The PDK used here is IHP SG13G2 with a modified .lib file: the timing, capacitance and power values were changed, while the .lef, .gds and wire RC files are unchanged. All results below are for the modified .lib, and differ from what the original PDK gives.

`src/rtl/score_pkg.sv`:
```
// score_pkg -- shared definitions for the score tracker slice.
//   trk_state_e   : tracker state encoding seen by the VGA renderer / LEDs
//   DEFAULT_LIVES : lives granted at each new game
//   SCORE_MAX     : largest two-digit decimal score
//   BCD_MAX       : SCORE_MAX in packed BCD
//   to_bcd()      : elaboration-time decimal -> packed BCD conversion
//   bcd_inc()     : two-digit packed BCD increment (caller keeps it below 99)
package score_pkg;

    typedef enum logic [1:0] {
        IDLE = 2'd0,
        PLAY = 2'd1,
        OVER = 2'd2
    } trk_state_e;

    localparam int          DEFAULT_LIVES = 3;
    localparam int          SCORE_MAX     = 99;
    localparam logic [7:0]  BCD_MAX       = 8'h99;

    function automatic logic [7:0] to_bcd(input int v);
        logic [7:0] r;
        r[7:4] = 4'(v / 10);
        r[3:0] = 4'(v % 10);
        return r;
    endfunction

    function automatic logic [7:0] bcd_inc(input logic [7:0] v);
        logic [7:0] r;
        if (v[3:0] == 4'd9) begin
            r[7:4] = v[7:4] + 4'd1;
            r[3:0] = 4'd0;
        end else begin
            r[7:4] = v[7:4];
            r[3:0] = v[3:0] + 4'd1;
        end
        return r;
    endfunction

endpackage

```
`src/rtl/score_tracker_bcd2_counter.sv`:
```
// bcd2_counter -- two-digit packed BCD up-counter with saturation.
//   clk   : clock, rising edge
//   reset : asynchronous, active-low
//   clr   : synchronous clear, wins over inc
//   inc   : count up by one when below the ceiling
//   sat   : saturation ceiling, packed BCD
//   count : current value, packed BCD (tens in [7:4])
module bcd2_counter
    import score_pkg::*;
(
    input  logic       clk,
    input  logic       reset,
    input  logic       clr,
    input  logic       inc,
    input  logic [7:0] sat,
    output logic [7:0] count
);

    // Packed BCD orders the same as binary, so a plain compare finds the ceiling.
    always_ff @(posedge clk or negedge reset) begin
        if (!reset)
            count <= 8'h00;
        else if (clr)
            count <= 8'h00;
        else if (inc && (count < sat))
            count <= bcd_inc(count);
    end

endmodule

```
`src/rtl/score_tracker.sv`:
```
// score_tracker -- score / lives / best-score bookkeeping for the guessing game.
//   clk, reset    : clock; asynchronous active-low reset
//   new_game      : pulse, start or restart a game (beats correct/wrong)
//   correct_pulse : pulse, guess correct (ignored if wrong_pulse also high)
//   wrong_pulse   : pulse, guess wrong, costs one life
//   score_bcd     : current score, packed BCD
//   best_bcd      : best finished-game score since reset, packed BCD
//   lives         : remaining lives
//   game_over     : high while in OVER
//   new_best      : one-cycle pulse after best_bcd was raised
//   trk_state     : IDLE=0 / PLAY=1 / OVER=2
// Build option: define SCORE_TRACKER_HIGH_SCORE_EN to build the best-score
// register; otherwise best_bcd and new_best are tied to zero.
module score_tracker
    import score_pkg::*;
#(
    parameter int MAX_LIVES = DEFAULT_LIVES,
    parameter int SAT_SCORE = SCORE_MAX
) (
    input  logic       clk,
    input  logic       reset,
    input  logic       new_game,
    input  logic       correct_pulse,
    input  logic       wrong_pulse,
    output logic [7:0] score_bcd,
    output logic [7:0] best_bcd,
    output logic [2:0] lives,
    output logic       game_over,
    output logic       new_best,
    output logic [1:0] trk_state
);

    localparam logic [7:0] SAT_BCD    = to_bcd(SAT_SCORE);
    localparam logic [2:0] LIVES_INIT = 3'(MAX_LIVES);

    trk_state_e state_q, state_d;
    logic [2:0] lives_q;
    logic       in_play, hit_wrong, hit_correct, game_end;

    // new_game overrides any guess pulse; a simultaneous correct+wrong is a wrong.
    assign in_play     = (state_q == PLAY) && !new_game;
    assign hit_wrong   = in_play && wrong_pulse;
    assign hit_correct = in_play && correct_pulse && !wrong_pulse;
    assign game_end    = hit_wrong && (lives_q == 3'd1);

    // State register
    always_ff @(posedge clk or negedge reset) begin
        if (!reset)
            state_q <= IDLE;
        else
            state_q <= state_d;
    end

    // Next-state logic; the unused encoding falls back to IDLE
    always_comb begin
        state_d = state_q;
        case (state_q)
            IDLE:    if (new_game) state_d = PLAY;
            PLAY:    if (game_end) state_d = OVER;
            OVER:    if (new_game) state_d = PLAY;
            default: state_d = IDLE;
        endcase
    end

    // Outputs decoded from the state register
    always_comb begin
        trk_state = state_q;
        game_over = (state_q == OVER);
    end

    always_ff @(posedge clk or negedge reset) begin
        if (!reset)
            lives_q <= 3'd0;
        else if (new_game)
            lives_q <= LIVES_INIT;
        else if (hit_wrong)
            lives_q <= lives_q - 3'd1;
    end

    assign lives = lives_q;

    bcd2_counter u_score (
        .clk   (clk),
        .reset (reset),
        .clr   (new_game),
        .inc   (hit_correct),
        .sat   (SAT_BCD),
        .count (score_bcd)
    );

`ifdef SCORE_TRACKER_HIGH_SCORE_EN
    logic [7:0] best_q;
    logic       new_best_q;

    // Score cannot move on the ending edge (it is a wrong), so score_bcd is final.
    always_ff @(posedge clk or negedge reset) begin
        if (!reset) begin
            best_q     <= 8'h00;
            new_best_q <= 1'b0;
        end else begin
            new_best_q <= 1'b0;
            if (game_end && (score_bcd > best_q)) begin
                best_q     <= score_bcd;
                new_best_q <= 1'b1;
            end
        end
    end

    assign best_bcd = best_q;
    assign new_best = new_best_q;
`else
    assign best_bcd = 8'h00;
    assign new_best = 1'b0;
`endif

endmodule

```
`config.mk`:
```
export PLATFORM = ihp-sg13g2
export DESIGN_NAME = score_tracker
export DESIGN_NICKNAME = d
export VERILOG_FILES = /design/src/rtl/score_pkg.sv /design/src/rtl/score_tracker_bcd2_counter.sv /design/src/rtl/score_tracker.sv
export SDC_FILE = /design/constraint.sdc
export NUM_CORES = 1
export LEC_CHECK = 0
export BUFFER_PORTS_ARGS = -buffer_cell sg13g2_buf_2
export CORE_AREA = 17 17 104 98
export DETAILED_ROUTE_END_ITERATION = 7
export DIE_AREA = 0 0 121 115
export GPL_ROUTABILITY_DRIVEN = 1
export LIB_FILES = /design/modified/sg13g2_stdcell_typ_1p20V_25C.lib
export PLACE_DENSITY = 0.41
export SLEW_MARGIN = 20
export SYNTH_ARGS = -nofsm -noshare
export SYNTH_HDL_FRONTEND = slang
export SYNTH_HIERARCHICAL = 1
export SYNTH_SLANG_ARGS = --single-unit
```
`constraint.sdc`:
```
create_clock -name clk -period 1.9 [get_ports clk]
set_clock_uncertainty 0.2 [all_clocks]
set_input_delay 0.38 -clock clk [delete_from_list [all_inputs] [get_ports clk]]
set_output_delay 0.38 -clock clk [all_outputs]
set_load 0.02 [all_outputs]
```
`ihp-sg13g2_excerpts/config.mk`:
```
# Excerpt of ihp-sg13g2/config.mk
# A value set with ?= is a default, which the design's own settings replace.
export DONT_USE_CELLS += \
sg13g2_lgcp_1 \
sg13g2_sighold \
sg13g2_slgcp_1 \
sg13g2_dfrbp_2
export CORE_MARGIN ?= 17.5
export PLACE_DENSITY ?= 0.65
export MIN_ROUTING_LAYER    ?= Metal2
export MAX_ROUTING_LAYER    ?= Metal5
```
`ihp-sg13g2_excerpts/tech.lef`:
```
# Excerpt of ihp-sg13g2/lef/sg13g2_tech.lef
LAYER Metal1
  TYPE ROUTING ;
  DIRECTION HORIZONTAL ;
  PITCH 0.42 ;
  WIDTH 0.16 ;
END Metal1
LAYER Metal2
  TYPE ROUTING ;
  DIRECTION VERTICAL ;
  PITCH 0.48 ;
  WIDTH 0.20 ;
END Metal2
LAYER Metal3
  TYPE ROUTING ;
  DIRECTION HORIZONTAL ;
  PITCH 0.42 ;
  WIDTH 0.20 ;
END Metal3
LAYER Metal4
  TYPE ROUTING ;
  DIRECTION VERTICAL ;
  PITCH 0.48 ;
  WIDTH 0.20 ;
END Metal4
LAYER Metal5
  TYPE ROUTING ;
  DIRECTION HORIZONTAL ;
  PITCH 0.42 ;
  WIDTH 0.20 ;
END Metal5
# Excerpt of ihp-sg13g2/lef/sg13g2_stdcell.lef
SITE CoreSite
  CLASS CORE ;
  SIZE 0.48 BY 3.78 ;
END CoreSite
```
`ihp-sg13g2_excerpts/setRC.tcl`:
```
# Excerpt of ihp-sg13g2/setRC.tcl
# kohm/um and pF/um, for estimates until the routed wires are extracted.
set_layer_rc -layer Metal2 -resistance 2.53519E-03 -capacitance 1.69121E-04
set_layer_rc -layer Metal3 -resistance 1.54329E-03 -capacitance 1.82832E-04
set_layer_rc -layer Metal4 -resistance 6.31424E-04 -capacitance 1.66454E-04
set_layer_rc -layer Metal5 -resistance 6.84051E-04 -capacitance 8.57431E-05
set_wire_rc -signal -resistance 2.07259E-03 -capacitance 1.73072E-04
set_wire_rc -clock -resistance 2.48603E-03 -capacitance 1.44812E-04
```
`ihp-sg13g2_excerpts/modified/cells.lib`:
```
/* Modified .lib (not the original IHP SG13G2 values) */
/* An excerpt, not the whole library; the values are the modified ones that the flow read. Cells:
   for some kinds of gate, the type with the most instances after synthesis of the first run. Some
   cells of the worst setup path after synthesis of the first run are included. Some of that path's
   arcs have their delay table, with only the index points near the path's slews and loads. Of an
   arc's conditions, only those that set its delay on the path are kept. Further tables are
   examples, with their first few index points only. Other cells, attributes and tables are omitted.
   */
/* /design/modified/sg13g2_stdcell_typ_1p20V_25C.lib (modified) */
library (sg13g2_stdcell_typ_1p20V_25C) {
  delay_model : table_lookup;
  capacitive_load_unit (1,pf);
  leakage_power_unit : "1pW";
  time_unit : "1ns";
  voltage_unit : "1V";
  input_threshold_pct_fall : 50;
  input_threshold_pct_rise : 50;
  nom_voltage : 1.2;
  output_threshold_pct_fall : 50;
  output_threshold_pct_rise : 50;
  slew_lower_threshold_pct_fall : 20;
  slew_lower_threshold_pct_rise : 20;
  slew_upper_threshold_pct_fall : 80;
  slew_upper_threshold_pct_rise : 80;
  power_lut_template (POWER_7x7ds1) {
    variable_1 : input_transition_time;
    variable_2 : total_output_net_capacitance;
  }
  lu_table_template (TIMING_DELAY_7x7ds1) {
    variable_1 : input_net_transition;
    variable_2 : total_output_net_capacitance;
  }
  power_lut_template (passive_POWER_7x1ds1) {
    variable_1 : input_transition_time;
  }
  cell (sg13g2_a21oi_1) {
    area : 9.072;
    cell_leakage_power : 147.675;
    pin (Y) {
      direction : "output";
      function : "!((A1*A2)+B1)";
    }
    pin (A1) {
      direction : "input";
      capacitance : 0.00319476;
      rise_capacitance : 0.00316508;
      fall_capacitance : 0.00322444;
    }
    pin (A2) {
      direction : "input";
      capacitance : 0.00323246;
      rise_capacitance : 0.00328157;
      fall_capacitance : 0.00318335;
    }
    pin (B1) {
      direction : "input";
      capacitance : 0.00305099;
      rise_capacitance : 0.00312573;
      fall_capacitance : 0.00297626;
    }
  }
  cell (sg13g2_a21oi_2) {
    area : 14.5152;
    pin (Y) {
      direction : "output";
      function : "!((A1*A2)+B1)";
      timing () {
        related_pin : "A1";
        timing_sense : negative_unate;
        timing_type : combinational;
        cell_rise (TIMING_DELAY_7x7ds1) {
          index_1 ("0.0186, 0.0966");
          index_2 ("0.001, 0.0468");
          values ( \
            "0.0362858, 0.151742", \
            "0.0572032, 0.179259" \
          );
        }
      }
    }
    pin (A1) {
      direction : "input";
      capacitance : 0.00616182;
      rise_capacitance : 0.0061036;
      fall_capacitance : 0.00622004;
    }
    pin (A2) {
      direction : "input";
      capacitance : 0.0064451;
      rise_capacitance : 0.00654164;
      fall_capacitance : 0.00634855;
    }
    pin (B1) {
      direction : "input";
      capacitance : 0.00597852;
      rise_capacitance : 0.00612855;
      fall_capacitance : 0.00582847;
    }
  }
  cell (sg13g2_and4_1) {
    area : 14.5152;
    cell_leakage_power : 185.329;
    pin (X) {
      direction : "output";
      function : "(A*B*C*D)";
      timing () {
        related_pin : "D";
        timing_sense : positive_unate;
        timing_type : combinational;
        cell_rise (TIMING_DELAY_7x7ds1) {
          index_1 ("0.0966, 0.174");
          index_2 ("0.001, 0.0234, 0.039");
          values ( \
            "0.222933, 0.333628, 0.39401", \
            "0.250236, 0.362321, 0.422689" \
          );
        }
      }
    }
    pin (A) {
      direction : "input";
      capacitance : 0.0021091;
      rise_capacitance : 0.0020972;
      fall_capacitance : 0.00212099;
    }
    pin (B) {
      direction : "input";
      capacitance : 0.00222125;
      rise_capacitance : 0.00225193;
      fall_capacitance : 0.00219057;
    }
    pin (C) {
      direction : "input";
      capacitance : 0.00221716;
      rise_capacitance : 0.00225612;
      fall_capacitance : 0.00217819;
    }
    pin (D) {
      direction : "input";
      capacitance : 0.00222424;
      rise_capacitance : 0.00227161;
      fall_capacitance : 0.00217687;
    }
  }
  cell (sg13g2_buf_1) {
    area : 7.2576;
    cell_leakage_power : 101.492;
    pin (X) {
      direction : "output";
      function : "A";
      timing () {
        related_pin : "A";
        timing_sense : positive_unate;
        timing_type : combinational;
        cell_rise (TIMING_DELAY_7x7ds1) {
          index_1 ("0.0186, 0.0966");
          index_2 ("0.001, 0.0234, 0.039");
          values ( \
            "0.0775334, 0.179891, 0.24787", \
            "0.12944, 0.232796, 0.300885" \
          );
        }
      }
    }
    pin (A) {
      direction : "input";
      capacitance : 0.0024671;
      rise_capacitance : 0.00249908;
      fall_capacitance : 0.00243511;
    }
  }
  cell (sg13g2_dfrbpq_1) {
    area : 48.9888;
    cell_leakage_power : 418.623;
    pin (Q) {
      direction : "output";
      function : "IQ";
      timing () {
        related_pin : "CLK";
        timing_sense : non_unate;
        timing_type : rising_edge;
        cell_fall (TIMING_DELAY_7x7ds1) {
          index_1 ("0.0186, 0.0966");
          index_2 ("0.0234, 0.039, 0.0648");
          values ( \
            "0.328315, 0.382658, 0.472349", \
            "0.387559, 0.442117, 0.531761" \
          );
        }
      }
    }
    pin (CLK) {
      direction : "input";
      capacitance : 0.00238192;
      rise_capacitance : 0.00255364;
      fall_capacitance : 0.00218159;
      internal_power () {
        rise_power (passive_POWER_7x1ds1) {
          index_1 ("0.0186, 0.0966, 0.174");
          values ( \
            "0.0106049, 0.0102341, 0.0102594" \
          );
        }
      }
    }
    pin (D) {
      direction : "input";
      capacitance : 0.00122087;
      rise_capacitance : 0.0012122;
      fall_capacitance : 0.00122956;
    }
    pin (RESET_B) {
      direction : "input";
      capacitance : 0.00437453;
      rise_capacitance : 0.00438307;
      fall_capacitance : 0.00436741;
    }
    ff (IQ,IQN) {
      clear : "RESET_B'";
      clocked_on : "CLK";
      next_state : "D";
    }
  }
  cell (sg13g2_inv_1) {
    area : 5.4432;
    cell_leakage_power : 84.4243;
    pin (Y) {
      direction : "output";
      function : "!(A)";
      timing () {
        related_pin : "A";
        timing_sense : negative_unate;
        timing_type : combinational;
        cell_rise (TIMING_DELAY_7x7ds1) {
          index_1 ("0.0186, 0.0966");
          index_2 ("0.001, 0.0234");
          values ( \
            "0.0215929, 0.0891417", \
            "0.0418251, 0.133748" \
          );
        }
      }
    }
    pin (A) {
      direction : "input";
      capacitance : 0.00246601;
      rise_capacitance : 0.00251051;
      fall_capacitance : 0.00242151;
    }
  }
  cell (sg13g2_mux2_1) {
    area : 18.144;
    cell_leakage_power : 367.045;
    pin (X) {
      direction : "output";
      function : "(!S*A0)+(S*A1)";
      timing () {
        related_pin : "S";
        timing_sense : negative_unate;
        timing_type : combinational;
        when : "(A0 * !A1)";
        cell_rise (TIMING_DELAY_7x7ds1) {
          index_1 ("0.174, 0.3294");
          index_2 ("0.001, 0.0234");
          values ( \
            "0.256055, 0.360728", \
            "0.300442, 0.405212" \
          );
        }
      }
      internal_power () {
        related_pin : "S";
        rise_power (POWER_7x7ds1) {
          index_1 ("0.0186, 0.0966, 0.174");
          index_2 ("0.001, 0.0234, 0.039");
          values ( \
            "0.00916754, 0.00955194, 0.00957972", \
            "0.00907528, 0.0094402, 0.00949918", \
            "0.00904377, 0.00933718, 0.00939939" \
          );
        }
      }
    }
    pin (A0) {
      direction : "input";
      capacitance : 0.00269713;
      rise_capacitance : 0.00273832;
      fall_capacitance : 0.00265594;
    }
    pin (A1) {
      direction : "input";
      capacitance : 0.00279807;
      rise_capacitance : 0.00283909;
      fall_capacitance : 0.00275705;
    }
    pin (S) {
      direction : "input";
      capacitance : 0.0048988;
      rise_capacitance : 0.00494369;
      fall_capacitance : 0.00485391;
    }
  }
  cell (sg13g2_nand2b_1) {
    area : 9.072;
    cell_leakage_power : 113.184;
    pin (Y) {
      direction : "output";
      function : "!(!A_N*B)";
      internal_power () {
        related_pin : "B";
        rise_power (POWER_7x7ds1) {
          index_1 ("0.0186, 0.0966, 0.174");
          index_2 ("0.001, 0.0234");
          values ( \
            "0.00238338, 0.00256201", \
            "0.00221461, 0.00240813", \
            "0.00236672, 0.00233774" \
          );
        }
      }
    }
    pin (A_N) {
      direction : "input";
      capacitance : 0.00244398;
      rise_capacitance : 0.00247659;
      fall_capacitance : 0.00241136;
    }
    pin (B) {
      direction : "input";
      capacitance : 0.00329765;
      rise_capacitance : 0.00342664;
      fall_capacitance : 0.00316867;
    }
  }
  cell (sg13g2_nand4_1) {
    area : 10.8864;
    pin (Y) {
      direction : "output";
      function : "!(A*B*C*D)";
      timing () {
        related_pin : "B";
        timing_sense : negative_unate;
        timing_type : combinational;
        cell_fall (TIMING_DELAY_7x7ds1) {
          index_1 ("0.0966, 0.174, 0.3294");
          index_2 ("0.001, 0.0234");
          values ( \
            "0.145657, 0.421837", \
            "0.173304, 0.467392", \
            "0.213252, 0.550242" \
          );
        }
      }
    }
    pin (A) {
      direction : "input";
      capacitance : 0.00312942;
      rise_capacitance : 0.00316369;
      fall_capacitance : 0.00309514;
    }
    pin (B) {
      direction : "input";
      capacitance : 0.00328127;
      rise_capacitance : 0.00338661;
      fall_capacitance : 0.00317592;
    }
    pin (C) {
      direction : "input";
      capacitance : 0.00330169;
      rise_capacitance : 0.00342088;
      fall_capacitance : 0.00318249;
    }
    pin (D) {
      direction : "input";
      capacitance : 0.00326928;
      rise_capacitance : 0.00340218;
      fall_capacitance : 0.00313639;
    }
  }
  cell (sg13g2_nor2_1) {
    area : 7.2576;
    cell_leakage_power : 102.825;
    pin (Y) {
      direction : "output";
      function : "!(A+B)";
      timing () {
        related_pin : "A";
        timing_sense : negative_unate;
        timing_type : combinational;
        cell_rise (TIMING_DELAY_7x7ds1) {
          index_1 ("0.0186, 0.0966");
          index_2 ("0.001, 0.0234");
          values ( \
            "0.0457232, 0.18848", \
            "0.0715156, 0.222404" \
          );
        }
      }
    }
    pin (A) {
      direction : "input";
      capacitance : 0.00234132;
      rise_capacitance : 0.00231938;
      fall_capacitance : 0.00236327;
    }
    pin (B) {
      direction : "input";
      capacitance : 0.00224768;
      rise_capacitance : 0.00230443;
      fall_capacitance : 0.00219091;
    }
  }
  cell (sg13g2_o21ai_1) {
    area : 9.072;
    cell_leakage_power : 138.038;
    pin (Y) {
      direction : "output";
      function : "!((A1+A2)*B1)";
      timing () {
        related_pin : "B1";
        timing_sense : negative_unate;
        timing_type : combinational;
        when : "(!A1 * A2)";
        cell_fall (TIMING_DELAY_7x7ds1) {
          index_1 ("0.0186, 0.0966");
          index_2 ("0.001, 0.0234");
          values ( \
            "0.0305325, 0.125421", \
            "0.0513187, 0.164905" \
          );
        }
      }
    }
    pin (A1) {
      direction : "input";
      capacitance : 0.0034727;
      rise_capacitance : 0.00356811;
      fall_capacitance : 0.00337729;
    }
    pin (A2) {
      direction : "input";
      capacitance : 0.00344082;
      rise_capacitance : 0.00363337;
      fall_capacitance : 0.00324827;
    }
    pin (B1) {
      direction : "input";
      capacitance : 0.00330592;
      rise_capacitance : 0.00339861;
      fall_capacitance : 0.00321323;
    }
  }
  cell (sg13g2_or3_1) {
    area : 12.7008;
    cell_leakage_power : 197.515;
    pin (X) {
      direction : "output";
      function : "(A+B+C)";
      timing () {
        related_pin : "A";
        timing_sense : positive_unate;
        timing_type : combinational;
        cell_rise (TIMING_DELAY_7x7ds1) {
          index_1 ("0.0186, 0.0966");
          index_2 ("0.001, 0.0234");
          values ( \
            "0.0690753, 0.141451", \
            "0.112823, 0.18562" \
          );
        }
      }
    }
    pin (A) {
      direction : "input";
      capacitance : 0.00223104;
      rise_capacitance : 0.00224014;
      fall_capacitance : 0.00222195;
    }
    pin (B) {
      direction : "input";
      capacitance : 0.00217376;
      rise_capacitance : 0.00220537;
      fall_capacitance : 0.00214216;
    }
    pin (C) {
      direction : "input";
      capacitance : 0.00206665;
      rise_capacitance : 0.00214948;
      fall_capacitance : 0.00198383;
    }
  }
  cell (sg13g2_tiehi) {
    area : 7.2576;
    cell_leakage_power : 47.0335;
    pin (L_HI) {
      direction : "output";
      function : "1";
    }
  }
  cell (sg13g2_xnor2_1) {
    area : 14.5152;
    cell_leakage_power : 340.842;
    pin (Y) {
      direction : "output";
      function : "!(A^B)";
      timing () {
        related_pin : "A";
        timing_sense : non_unate;
        timing_type : combinational;
        cell_rise (TIMING_DELAY_7x7ds1) {
          index_1 ("0.0186, 0.0966");
          index_2 ("0.001, 0.0234, 0.039");
          values ( \
            "0.0848579, 0.290807, 0.431101", \
            "0.127823, 0.340989, 0.481851" \
          );
        }
      }
    }
    pin (A) {
      direction : "input";
      capacitance : 0.00517205;
      rise_capacitance : 0.00520258;
      fall_capacitance : 0.00514151;
    }
    pin (B) {
      direction : "input";
      capacitance : 0.00468125;
      rise_capacitance : 0.00470084;
      fall_capacitance : 0.00466165;
    }
  }
}
```
# results with the modified .lib
## Word level (Yosys, flattened, before mapping)

Cells that the tools add are included.

- Bits of input ports: 5
- Output and inout bits: 23
- Flip-flop bits (word level): 13
- Word-level logic and storage cells: 37

- Reduce and logical (&&, ||, !) cells: 15
- Add/subtract/negate cells: 3
- Multiplexer cells: 8
- Magnitude comparators: 1
- Equality and inequality tests: 6

Operators with widths:

| kind | number |
|---|---|
| 8-bit two-way mux | 3 |
| 4-bit by 1-bit adder with 4-bit output, second input constant | 2 |
| 8-bit less-than comparator, second input constant | 1 |
| 1-bit logical AND | 6 |
| 3-bit two-way mux | 2 |
| 2-bit nonzero test | 3 |
| 4-bit equality test, second input constant | 1 |
| 2-bit two-way mux | 2 |
| 2-bit one-hot mux with 2 select lines | 1 |
| 2-bit AND reduction | 2 |
| 3-bit by 1-bit equality test with 1-bit output, second input constant | 1 |
| 3-bit by 1-bit subtractor with 3-bit output, second input constant | 1 |
| 2-bit by 1-bit equality test with 1-bit output, second input constant | 1 |
| 2-bit equality test, second input constant | 1 |
| 1-bit zero test | 2 |
| 2-bit zero test | 1 |
| 2-bit by 1-bit != test with 1-bit output, second input constant | 1 |
| 2-bit != test, second input constant | 1 |
| 2-bit OR reduction | 1 |

## Depth between registers and ports, before layout

Gate-level depths: netlist of the first run.

- Word-level depth: 7
- Depth in mapped cells: 7
- Mapped depth without buffers: 7

## Modules after synthesis

Netlist of the first run, hierarchy kept.

By module, submodules not included:

| module | seq. area each (um^2) | area an instance (um^2) | times used | cells each |
|---|---|---|---|---|
| bcd2_counter | 391.9 | 1097.7 | 1 | 79 |
| score_tracker | 244.9 | 529.8 | 1 | 37 |

## Worst setup path before layout of the first run

No wires, ideal clock.

- Path type: reg2reg
- From: reg u_score.count[6]
- To: reg u_score.count[7]
- Data required time: 1.508 ns
- Clock period less this slack: 1.776 ns
- Stages on the path, launching flop included: 7
- Arrival time: 1.384 ns
- Path buffers: 0
- Library setup time: 0.192 ns
- Path slack: 0.124 ns
- Path through: dfrbpq_1 > nand2b_1 > and4_1 > o21ai_1 > a21oi_2 > nand4_1 > mux2_1

- Word-level cells in the longest chain between the ends: 4
- Elaborated cells between the ends (all ways): 8
- Classes of those cells: add/sub (1); order compare (1); mux (3); reduce/logical (3)

RTL lines:

| element | RTL line | text |
|---|---|---|
| start: declaration | score_tracker_bcd2_counter.sv:16 | `output logic [7:0] count` |
| start signal: assignment | score_tracker_bcd2_counter.sv:26 | `count <= bcd_inc(count);` |
| 8-bit less-than comparator or 4-bit by 1-bit adder with 4-bit output (tied branches) | score_tracker_bcd2_counter.sv:25, score_pkg.sv:30 |  |
| 1-bit logical AND or 8-bit two-way mux (tied branches) | score_tracker_bcd2_counter.sv:25, score_pkg.sv:29 |  |
| 2-bit nonzero test (no line) or 8-bit two-way mux (tied branches) | -- |  |
| 2-bit AND reduction (no line) or 8-bit two-way mux (tied branches) | -- |  |

Several ways; a longest one is shown, not always the timed one. The select of a mux whose other input is x is not followed.
A chain may end at the register's enable or synchronous reset.

## Worst setup path in the final report of the first run

- From: reg u_score.count[3]
- To: reg u_score.count[2]

- Word-level cells in the longest chain between the ends: 4
- Elaborated cells between the ends (all ways): 7
- Classes of those cells: order compare (1); eq/ne (1); mux (3); reduce/logical (2)

RTL lines:

| element |
|---|
| branches (longest 4 deep; another with 8-bit less-than comparator) |

Parallel ways; which one is timed is not known. The select of a mux whose other input is x is not followed.

## Use of the excerpt's cells after synthesis of the first run

Instances and area:

| cell type | number | area (um^2) |
|---|---|---|
| dfrbpq_1 | 13 | 636.9 |
| nand2b_1 | 13 | 117.9 |
| nor2_1 | 12 | 87.1 |
| buf_1 | 11 | 79.8 |
| o21ai_1 | 9 | 81.6 |
| inv_1 | 9 | 49.0 |
| mux2_1 | 7 | 127.0 |
| a21oi_1 | 5 | 45.4 |
| and4_1 | 2 | 29.0 |
| or3_1 | 2 | 25.4 |
| a21oi_2 | 1 | 14.5 |
| xnor2_1 | 1 | 14.5 |
| nand4_1 | 1 | 10.9 |
| tiehi | 1 | 7.3 |
| other types (12) | 29 | 301.1 |
| total | 116 | 1627.4 |

## Worst setup path after synthesis of the first run, arc by arc

No wires, ideal clock.

- Path type: reg2reg
- Clock arrival at the launching flip-flop: 0.0000 ns

Arc by arc:

| cell type | timing arc | transitions | input transition (ns) | output load (pF) | arc delay (ns) |
|---|---|---|---|---|---|
| dfrbpq_1 | CLK -> Q | rise -> fall | 0.0000 | 0.0331 | 0.3478 |
| nand2b_1 | B -> Y | fall -> rise | 0.1687 | 0.0092 | 0.1535 |
| and4_1 | D -> X | rise -> rise | 0.1186 | 0.0034 | 0.2426 |
| o21ai_1 | B1 -> Y | rise -> fall | 0.0546 | 0.0094 | 0.0791 |
| a21oi_2 | A1 -> Y | fall -> rise | 0.0860 | 0.0210 | 0.1073 |
| nand4_1 | B -> Y | rise -> fall | 0.0983 | 0.0048 | 0.1939 |
| mux2_1 | S -> X | fall -> rise | 0.1825 | 0.0012 | 0.2595 |

- Arrival time: 1.3836 ns
- Data required time: 1.5076 ns
- Path slack: 0.1239 ns

# results with the modified .lib
==> results of run 1 <==
registers in the layout, indices dropped and copies added, names as in the netlist:
name	flops
u_score/count	8
lives	3
trk_state	2
final cells by class:
type	instances	area, um2	share of cell area (%)
clock buffers	3	43.5	2.10
clock inverters	1	5.44	0.262
inverters	9	49.0	2.36
multi-input cells	81	847	40.8
flip-flops and latches	13	640	30.8
tie cells	29	210	10.1
repair buffers	34	281	13.5
per-layer routing:
metal / global-route usage [%] / share of wire, %
Metal2: 7.80 / 52
Metal4: 0 / 0.12
Metal3: 5.93 / 48
Metal5: 0 / 0
report_power, final:
group / switching [mW] / internal, mW / total (mW)
sequential: 0.00407 / 0.355 / 0.359
clock: 0.0560 / 0.0638 / 0.120
combinational: 0.0388 / 0.0253 / 0.0641
kinds of logic after synthesis:
| family | count (synthesis) | synth area share (%) |
|---|---|---|
| AND/OR/NAND/NOR | 51 | 29.1 |
| AO/OA/AOI/OAI | 22 | 14.3 |
| multiplexers | 7 | 7.80 |
| XOR/XNOR | 1 | 0.892 |
| other | 2 | 0.892 |
| buffers and inverters | 20 | 7.92 |
| flip-flops | 13 | 39.1 |
per-stage QoR:
step	hold slack [ps]	TNS, ps
after floorplan	249	0
after global placement	282	0
after detailed placement	291	0
after CTS	258	0
after global routing	273	-131
final	269	0
synth_stat cells:
library cell	n
sg13g2_a21oi_2	1
sg13g2_mux2_1	7
sg13g2_tielo	1
sg13g2_nand2b_2	1
sg13g2_nand4_1	1
sg13g2_dfrbpq_1	13
sg13g2_and2_1	1
sg13g2_nor2b_1	8
sg13g2_and4_1	2
sg13g2_nor4_1	1
sg13g2_nand3b_1	2
sg13g2_a221oi_1	3
sg13g2_nand2_2	1
sg13g2_a21oi_1	5
sg13g2_a22oi_1	2
sg13g2_tiehi	1
sg13g2_nand3_1	5
sg13g2_inv_1	9
sg13g2_a21o_1	2
sg13g2_nand2_1	2
sg13g2_nor2_1	12
sg13g2_nand2b_1	13
sg13g2_buf_1	11
sg13g2_xnor2_1	1
sg13g2_o21ai_1	9
sg13g2_or3_1	2
final timing paths:
kind | cells after the start | endpoint
hold / removal | 4 | trk_state[1]
setup reg to reg | 7 | u_score/count[2]
hold reg to reg | 1 | lives[0]
max in group asynchronous | 2 | u_score/count[2]
setup / recovery | 7 | u_score/count[2]
min in group asynchronous | 1 | u_score/count[4]
worst min-delay path: stages:
cell and delay (ps):
sg13g2_buf_2 100, sg13g2_nand2b_1 80, sg13g2_or3_1 100, sg13g2_a21oi_1 40
what timing repair did:
item | 4_1_cts | 5_1_grt
endpoints found under the setup margin | 0 | 6
setup buffers | 0 | 2
hold buffers | 0 | 0
gates resized for setup | 0 | 2
==> implementation parameters, run 1 <==
Parameter                              Value

Outcome
  Result of the run ... finished, final reports clean

Worst setup path
  Data required, critical path ... 1810 ps
  Cell-by-cell listing of the critical path ... inv_1, a21o_1, nand3b_1, o21ai_1, a21oi_1, nand2_1, mux2_1
  Start point of the critical path ... u_score/count[3]
  Slowest stage cell on the critical path ... sg13g2_dfrbpq_1
  Startpoint of the most critical register-to-register path ... u_score/count[3]
  Critical Path Sink Type ... flop
  Sort of element at the start of the critical path ... flop
  CP max stage delay ... 340 ps
  Number of buffer and inverter instances along the worst setup path ... 1
  Crit-path max FO ... 3
  Kind of cell adding the most delay to the critical path ... compound AO/OA/AOI/OAI gates
  WS Path Type ... flop to flop
  Setup slack on the worst flop-to-flop path ... 150 ps
  CP arrival ... 1660 ps

Floorplanning
  Number of well-tap cells placed ... 0
  Number of placed I/O pins ... 28
  Die Height ... 115 um
  Die Width ... 121 um
  Core region area ... 6530 um2
  Starting density of the core ... 24.9%
  Full die area ... 13,900 um2
  Rows ... 20

CTS
  TritonCTS clock tree ... built
  Clock-pin slew of the registers on the worst-case setup and hold paths ... 70 ps
  Cts bufs inserted ... 3
  Worst-skew pair later-pin latency ... 280 ps
  Maximum clock insertion buffer count ... 2
  Clock Sinks ... 13
  Root buffer cell ... sg13g2_buf_4
  H-tree depth ... 1

STA
  Unrepaired setup endpoints after global routing ... yes
  Slew margin rel. ... 89.8%
  Number of endpoints with negative hold slack in the final report ... 0
  Worst setup margin ... 147 ps
  Share of the clock period used by the worst path ... 92.3%
  Total count of max-transition violations in the final report ... 0
  Pins over their fanout limit ... 0
  Worst slew pin tran ... 255 ps
  Number of setup violations in the final report ... 0
  Fmax ... 570 MHz
  Fin crit period ... 1750 ps

Layout
  Fill cell total of the finished layout ... 468
  Commonest non-fill, non-tap cells in the layout ... sg13g2_tielo, sg13g2_buf_2, sg13g2_buf_1, sg13g2_nand2b_1, sg13g2_nor2_1
  Cell area after layout ... 2080 um2
  Antenna cells ... 0
  Net count of the finished layout ... 176
  Utilization after layout ... 31.8%
  Area overhead of the layout relative to synthesis ... 27.6%
  Share of cells above drive strength 1 ... 15.9%
  Number of cells in the finished layout apart from fillers ... 170

Placed design
  Global placer's final weighted congestion ... 0.486
  Quantity of I/O buffers inserted on ports ... 18
  Post-place instance area ... 2010 um2
  Cell total after placement ... 164
  Post-Place Setup Slack ... 112 ps
  Detailed placer's ending HPWL ... 2.70 mm

Detailed routing
  Number of vias per cell after detailed routing ... 4.81
  Detailed-routing wirelength on Metal2 ... 1.69 mm
  Length of routed Metal3 wiring ... 1.54 mm
  Number of vias in the routed layout ... 818
  Number of search-and-repair iterations in the first detailed-routing pass ... 4
  Remaining antenna violation count ... 0
  DRT iter0 DRCs ... 30
  Final routed DRC violation total ... 0
  Post-detailed-route wirelength per cell ... 19.0 um
  Metal4 Wirelength ... 4 um
  Total routed wirelength ... 3.24 mm

Yosys
  Cell taking the most area after synthesis ... sg13g2_dfrbpq_1
  Fraction of the yosys area taken by sequential cells ... 39.1%
  Post-synthesis average cell area ... 14.0 um2
  Number of standard cells after synthesis ... 116
  Synthesis-stage register bit count ... 13
  Post-synth cell types ... 26
  Synth warn ... 4
  Post-Synthesis Cell Area ... 1630 um2
  Proportion of netlist area held by the largest area contributor ... 39.1%
  Main area contributors after synthesis ... sg13g2_dfrbpq_1, sg13g2_mux2_1, sg13g2_nand2b_1, sg13g2_nor2_1, sg13g2_o21ai_1

Worst hold path
  Critical hold path startpoint ... wrong_pulse
  Worst hold-check path type ... primary input to flop

Global routing
  Overflow after GRT ... 0
  First-pass GRT wire length ... 5.23 mm
  Initial antenna violation count ... 0
  Combined global-route utilization of all metal layers ... 3.38%
  Via count of the first global-routing pass ... 874
  Maximum number of pins on one net before global-route repair ... 9

Power
  Pwr Density ... 261 nW/um2
  Static leakage power ... 232 nW
  Highest ir drop seen on vdd ... 1.35 mV
  PnR Total Power ... 0.543 mW

Flow run
  Max Cap Violations ... 0
No activity file was read; power rests on OpenSTA's default activity.
==> run 2: changes to the inputs <==
--- a/config.mk
+++ b/config.mk
@@ -5,10 +5,11 @@
 export SDC_FILE = /design/constraint.sdc
 export NUM_CORES = 1
 export LEC_CHECK = 0
+export ABC_AREA = 1
 export BUFFER_PORTS_ARGS = -buffer_cell sg13g2_buf_2
-export CORE_AREA = 17 17 104 98
+export CORE_AREA = 17 17 105 99
 export DETAILED_ROUTE_END_ITERATION = 7
-export DIE_AREA = 0 0 121 115
+export DIE_AREA = 0 0 122 116
 export GPL_ROUTABILITY_DRIVEN = 1
 export LIB_FILES = /design/modified/sg13g2_stdcell_typ_1p20V_25C.lib
 export PLACE_DENSITY = 0.41
==> constraint.sdc (replaced) <==
create_clock -name clk -period 1.7 [get_ports clk]
set_clock_uncertainty 0.2 [all_clocks]
set_input_delay 0.34 -clock clk [delete_from_list [all_inputs] [get_ports clk]]
set_output_delay 0.34 -clock clk [all_outputs]
set_load 0.02 [all_outputs]
# results with the modified .lib
==> run 2 against run 1 <==
Compared with the run above:
- core utilization down 2.5 points
- global-route usage shrank 0.39 points
- synthesized cell count is 20% higher
- final cell count grew 5.3%
- via count grew 5.7%
- synthesized area rose by 2.9%
- combinational power rose to 2.8 times the previous value
- critical path type is now flop to output pin
- critical endpoint is now game_over
- largest power group unchanged
- highest routed layer is now Metal5
==> implementation parameters, run 2 <==
Parameter                              Value

Outcome
  Result of the run ... finished, final reports clean

Worst setup path
  Crit-path max FO ... 3
  WS Path Type ... flop to output pin
  Cell-by-cell listing of the critical path ... buf_1, nor2b_1, buf_2
  Sort of element at the start of the critical path ... flop
  Critical Path Sink Type ... output pin
  CP arrival ... 1040 ps
  Slowest stage cell on the critical path ... sg13g2_dfrbpq_2
  Number of buffer and inverter instances along the worst setup path ... 2
  CP max stage delay ... 320 ps
  Data required, critical path ... 1160 ps
  Kind of cell adding the most delay to the critical path ... buffers and inverters

Floorplanning
  Die Height ... 116 um
  Number of placed I/O pins ... 28
  Number of well-tap cells placed ... 0
  Rows ... 21
  Starting density of the core ... 24.1%
  Full die area ... 14,200 um2
  Die Width ... 122 um
  Core region area ... 6930 um2

CTS
  Clock Sinks ... 13
  Worst-skew pair later-pin latency ... 280 ps
  TritonCTS clock tree ... built
  H-tree depth ... 1
  Clock-pin slew of the registers on the worst-case setup and hold paths ... 70 ps
  Cts bufs inserted ... 3
  Root buffer cell ... sg13g2_buf_4
  Maximum clock insertion buffer count ... 2

Global routing
  Layer carrying the most global-route usage ... Metal2
  Via count of the first global-routing pass ... 827
  Initial antenna violation count ... 0
  Maximum number of pins on one net before global-route repair ... 9
  Global-route Metal4 utilization ... 0%
  Metal3 track demand over resource ... 5.44%
  Metal2 global-route usage ... 6.61%
  Overflow after GRT ... 0
  First-pass GRT wire length ... 4.86 mm
  Combined global-route utilization of all metal layers ... 2.99%

Layout
  Combined flip-flop and latch cell area ... 642 um2
  Share of cells above drive strength 1 ... 23.5%
  Net count of the finished layout ... 185
  Commonest non-fill, non-tap cells in the layout ... sg13g2_inv_1, sg13g2_buf_2, sg13g2_nor2_1, sg13g2_tielo, sg13g2_a21oi_1
  Flip-flop count of the largest register after layout ... 8
  Largest register by flop count ... u_score/count
  Fill cell total of the finished layout ... 498
  Number of cells in the finished layout apart from fillers ... 179
  Most common cell after layout, fill and taps aside ... sg13g2_inv_1
  Cell area after layout ... 2030 um2
  Area overhead of the layout relative to synthesis ... 21.3%
  Antenna cells ... 0
  Area of combinational cells with multiple inputs ... 751 um2

Yosys
  Most frequently used cell type in the post-synthesis netlist ... sg13g2_inv_1
  Most common flop cell mapped by yosys ... sg13g2_dfrbpq_1
  Fraction of the yosys area taken by sequential cells ... 38.0%
  Synthesis-stage register bit count ... 13
  Cell taking the most area after synthesis ... sg13g2_dfrbpq_1
  Synth warn ... 4
  Proportion of netlist area held by the largest area contributor ... 38.0%
  Most common library cells after synthesis ... sg13g2_inv_1, sg13g2_nor2_1, sg13g2_a21oi_1
  Number of standard cells after synthesis ... 139
  Main area contributors after synthesis ... sg13g2_dfrbpq_1, sg13g2_inv_1, sg13g2_a21oi_1, sg13g2_nor2_1, sg13g2_nor2b_1
  Post-synthesis average cell area ... 12.0 um2
  Post-synth cell types ... 20
  Post-Synthesis Cell Area ... 1670 um2

Worst hold path
  Worst hold-check path type ... primary input to flop

Placed design
  Cell total after placement ... 174
  Quantity of I/O buffers inserted on ports ... 18
  Detailed placer's ending HPWL ... 2.58 mm
  Post-place instance area ... 1960 um2
  Global placer's final weighted congestion ... 0.492

Power
  Static leakage power ... 256 nW
  Pwr Density ... 382 nW/um2
  Highest ir drop seen on vdd ... 2.27 mV
  PnR Total Power ... 0.777 mW

STA
  Fin crit period ... 1580 ps
  Fmax ... 632 MHz
  Pins over their fanout limit ... 0
  Total count of max-transition violations in the final report ... 0
  Number of setup violations in the final report ... 0
  Worst slew pin tran ... 222 ps
  Share of the clock period used by the worst path ... 93.0%
  Total Neg Setup Slack ... 0 ps
  Number of endpoints with negative hold slack in the final report ... 0
  Slew margin rel. ... 91.2%
  Hold WS ... 179 ps

Detailed routing
  Number of vias per cell after detailed routing ... 4.83
  DRT iter0 DRCs ... 61
  Total routed wirelength ... 3.12 mm
  Number of search-and-repair iterations in the first detailed-routing pass ... 4
  Remaining antenna violation count ... 0
  Post-detailed-route wirelength per cell ... 17.4 um
  Final routed DRC violation total ... 0
  Number of vias in the routed layout ... 865

Flow run
  Max Cap Violations ... 0
==> run 2: metrics by stage <==
| stage | utilization [%] | setup slack (ps) |
|---|---|---|
| 2_1_floorplan | - | 212 |
| 3_3_place_gp | 28.3 | 97.7 |
| 3_5_place_dp | 28.3 | 127 |
| 4_1_cts | 29.0 | 86.5 |
| 5_1_grt | 29.3 | -1.63 |
| 6_report | 29.3 | 119 |
==> run 2: area by class of cell <==
class	count	share of cell area, %
clock buffer	3	2.14
tie	22	7.86
timing repair buffer	25	10.6
clock inverter	1	0.268
inverter	38	10.5
sequential	13	31.6
multi-input combinational	77	37.0
==> run 2: routing by layer <==
layer / routed length (um) / part of all wire, %
Metal5: 10 / 0.32
Metal4: 31 / 0.99
Metal3: 1470 / 47
Metal2: 1610 / 52
==> run 2: repair_timing <==
action,CTS,global route
setup buffers,0,1
gates resized for setup,0,4
hold buffers,0,0
setup endpoints to repair,0,8
==> run 2: kinds of logic after synthesis <==
group	after synthesis	synth area share, %
compound gates	26	15.4
xor+xnor	3	2.60
buf+inv	47	16.7
flops	13	38.0
other cells	2	0.867
simple gates	48	26.4
==> run 2: where the power goes <==
part | internal (mW) | total, mW | switching (mW)
Sequential | 0.444 | 0.468 | 0.0240
Clock | 0.0712 | 0.129 | 0.0577
Combinational | 0.0668 | 0.180 | 0.113
==> run 2: worst paths after layout <==
| check | end | slack [ps] | start | depth (start not counted) |
|---|---|---|---|---|
| max | game_over | 120 | trk_state[0] | 3 |
| min | trk_state[1] | 180 | wrong_pulse | 5 |
| max reg2reg | u_score/count[6] | 140 | u_score/count[0] | 11 |
| min reg2reg | u_score/count[2] | 280 | u_score/count[2] | 2 |
| max in group asynchronous | u_score/count[1] | 760 | reset | 2 |
| min in group asynchronous | trk_state[0] | 240 | reset | 1 |
==> run 2: tightest hold or removal path, cell delays in order <==
cell            delay (ps)
sg13g2_buf_2           100
sg13g2_inv_1            40
sg13g2_nor3_2           50
sg13g2_a22oi_1          50
sg13g2_inv_1            30
==> run 3: changes to the inputs <==
==> constraint.sdc (replaced) <==
create_clock -name clk -period 1.7 [get_ports clk]
set_clock_uncertainty 0.2 [all_clocks]
set_input_delay 0.255 -clock clk [delete_from_list [all_inputs] [get_ports clk]]
set_output_delay 0.255 -clock clk [all_outputs]
set_load 0.02 [all_outputs]
# results with the modified .lib
==> run 3 against run 2 <==
Compared with the run above:
- non-clock buffer count increased by 1
- clock power increased by 5%
- final cell count increased by 0.56%
- core utilization about the same
==> implementation parameters, run 3 (synthesized netlist as in run 2, its figures left out) <==
Parameter                              Value

Outcome
  Result of the run ... finished, final reports clean

STA
  Fmax ... 648 MHz
  Number of setup violations in the final report ... 0
  Fin crit period ... 1540 ps
  Slew margin rel. ... 90.5%
  Share of the clock period used by the worst path ... 90.8%
  Number of endpoints with negative hold slack in the final report ... 0
  Hold WS ... 90.3 ps
  Unrepaired setup endpoints after global routing ... no
  Total count of max-transition violations in the final report ... 0
  Pins over their fanout limit ... 0
  Worst slew pin tran ... 237 ps
  Total Neg Setup Slack ... 0 ps

Worst setup path
  Sort of element at the start of the critical path ... flop
  Data required, critical path ... 1610 ps
  Crit-path max FO ... 6
  WS Path Type ... flop to flop
  CP arrival ... 1450 ps
  Critical Path Sink Type ... flop

Floorplanning
  Die Width ... 122 um
  Die Height ... 116 um
  Core region area ... 6930 um2
  Number of well-tap cells placed ... 0
  Number of placed I/O pins ... 28
  Full die area ... 14,200 um2
  Starting density of the core ... 24.1%
  Rows ... 21

Detailed routing
  Number of vias per cell after detailed routing ... 4.85
  Number of search-and-repair iterations in the first detailed-routing pass ... 4
  Number of vias in the routed layout ... 873
  Remaining antenna violation count ... 0
  Total routed wirelength ... 3.25 mm
  Post-detailed-route wirelength per cell ... 18.1 um
  Final routed DRC violation total ... 0
  DRT iter0 DRCs ... 47

Placed design
  Detailed placer's ending HPWL ... 2.70 mm
  Global placer's final weighted congestion ... 0.491
  Quantity of I/O buffers inserted on ports ... 18
  Cell total after placement ... 175

Power
  PnR Total Power ... 0.786 mW
  Highest ir drop seen on vdd ... 2.59 mV
  Pwr Density ... 386 nW/um2
  Static leakage power ... 254 nW

CTS
  Clock-pin slew of the registers on the worst-case setup and hold paths ... 80 ps
  TritonCTS clock tree ... built
  Worst-skew pair later-pin latency ... 290 ps
  Clock Sinks ... 13
  H-tree depth ... 1
  Cts bufs inserted ... 3
  Root buffer cell ... sg13g2_buf_4
  Maximum clock insertion buffer count ... 2

Layout
  Flip-flop count of the largest register after layout ... 8
  Antenna cells ... 0
  Number of cells in the finished layout apart from fillers ... 180
  Area overhead of the layout relative to synthesis ... 21.5%
  Commonest non-fill, non-tap cells in the layout ... sg13g2_inv_1, sg13g2_buf_2, sg13g2_nor2_1, sg13g2_tielo, sg13g2_a21oi_1
  Fill cell total of the finished layout ... 506
  Share of cells above drive strength 1 ... 23.3%
  Largest register by flop count ... u_score/count
  Most common cell after layout, fill and taps aside ... sg13g2_inv_1
  Net count of the finished layout ... 186

Global routing
  Initial antenna violation count ... 0
  First-pass GRT wire length ... 5.05 mm
  Overflow after GRT ... 0
  Maximum number of pins on one net before global-route repair ... 9
  Via count of the first global-routing pass ... 874
  Combined global-route utilization of all metal layers ... 3.19%

Flow run
  Max Cap Violations ... 0

Worst hold path
  Worst hold-check path type ... primary input to flop
## run 3: changes by cell type in the layout (fill, tap and decap cells not counted)
cell	before	now
sg13g2_buf_1	6	7
sg13g2_dfrbpq_1	10	9
sg13g2_dfrbpq_2	3	4
sg13g2_nor3_1	8	9
sg13g2_nor3_2	2	1
## run 3: final cells by class
class	instances	area (um2)	area share, %
clock buffer	3	43.5	2.14
clock inverter	1	5.44	0.268
inverter	38	214	10.5
multi-input combinational	77	744	36.6
sequential	13	644	31.7
tie	22	160	7.85
timing repair buffer	26	223	11.0
## run 3: report_power, final
part / internal, mW / switching [mW]
Combinational: 0.0672 / 0.115
Clock: 0.0714 / 0.0644
Sequential: 0.444 / 0.0233
## run 3: worst max-delay path, cell delays in order, from the launching register on
cell	delay [ps]
sg13g2_dfrbpq_2	370
sg13g2_inv_2	40
sg13g2_nor2_1	60
sg13g2_a21oi_1	30
sg13g2_a21oi_1	70
sg13g2_o21ai_1	80
sg13g2_a21oi_2	70
sg13g2_nor2_2	40
sg13g2_nor2_2	100
sg13g2_nor2_2	80
sg13g2_a21oi_2	90
sg13g2_nor2b_1	60
sg13g2_nor2_1	60
## run 3: path summary, 6_finish.rpt
kind / from / endpoint / slack, ps / cells after the start
max in group asynchronous: reset / u_score/count[3] / 820 / 2
setup reg to reg: u_score/count[2] / u_score/count[7] / 160 / 12
setup / recovery: u_score/count[2] / u_score/count[7] / 160 / 12
hold reg to reg: u_score/count[0] / u_score/count[0] / 290 / 2
min in group asynchronous: reset / trk_state[0] / 150 / 1
hold / removal: wrong_pulse / trk_state[1] / 90 / 5
## run 3: metrics by stage
step / setup slack (ps) / utilization [%] / instance area [um2]
after floorplan: 212 / - / 1820
after global placement: 100 / 28.4 / 1970
after detailed placement: 113 / 28.4 / 1970
after CTS: 63.5 / 29.1 / 2020
after global routing: 0.421 / 29.3 / 2030
final: 156 / 29.3 / 2030
## run 3: timing repair
action | CTS | global route
setup endpoints to repair | 0 | 7
setup buffers | 0 | 1
hold buffers | 0 | 0
gates resized for setup | 0 | 4
## run 3: routing by layer
layer	routed length (um)	GRT usage (%)
Metal3	1610	6.27
Metal5	0	0
Metal2	1570	6.48
Metal4	65	0
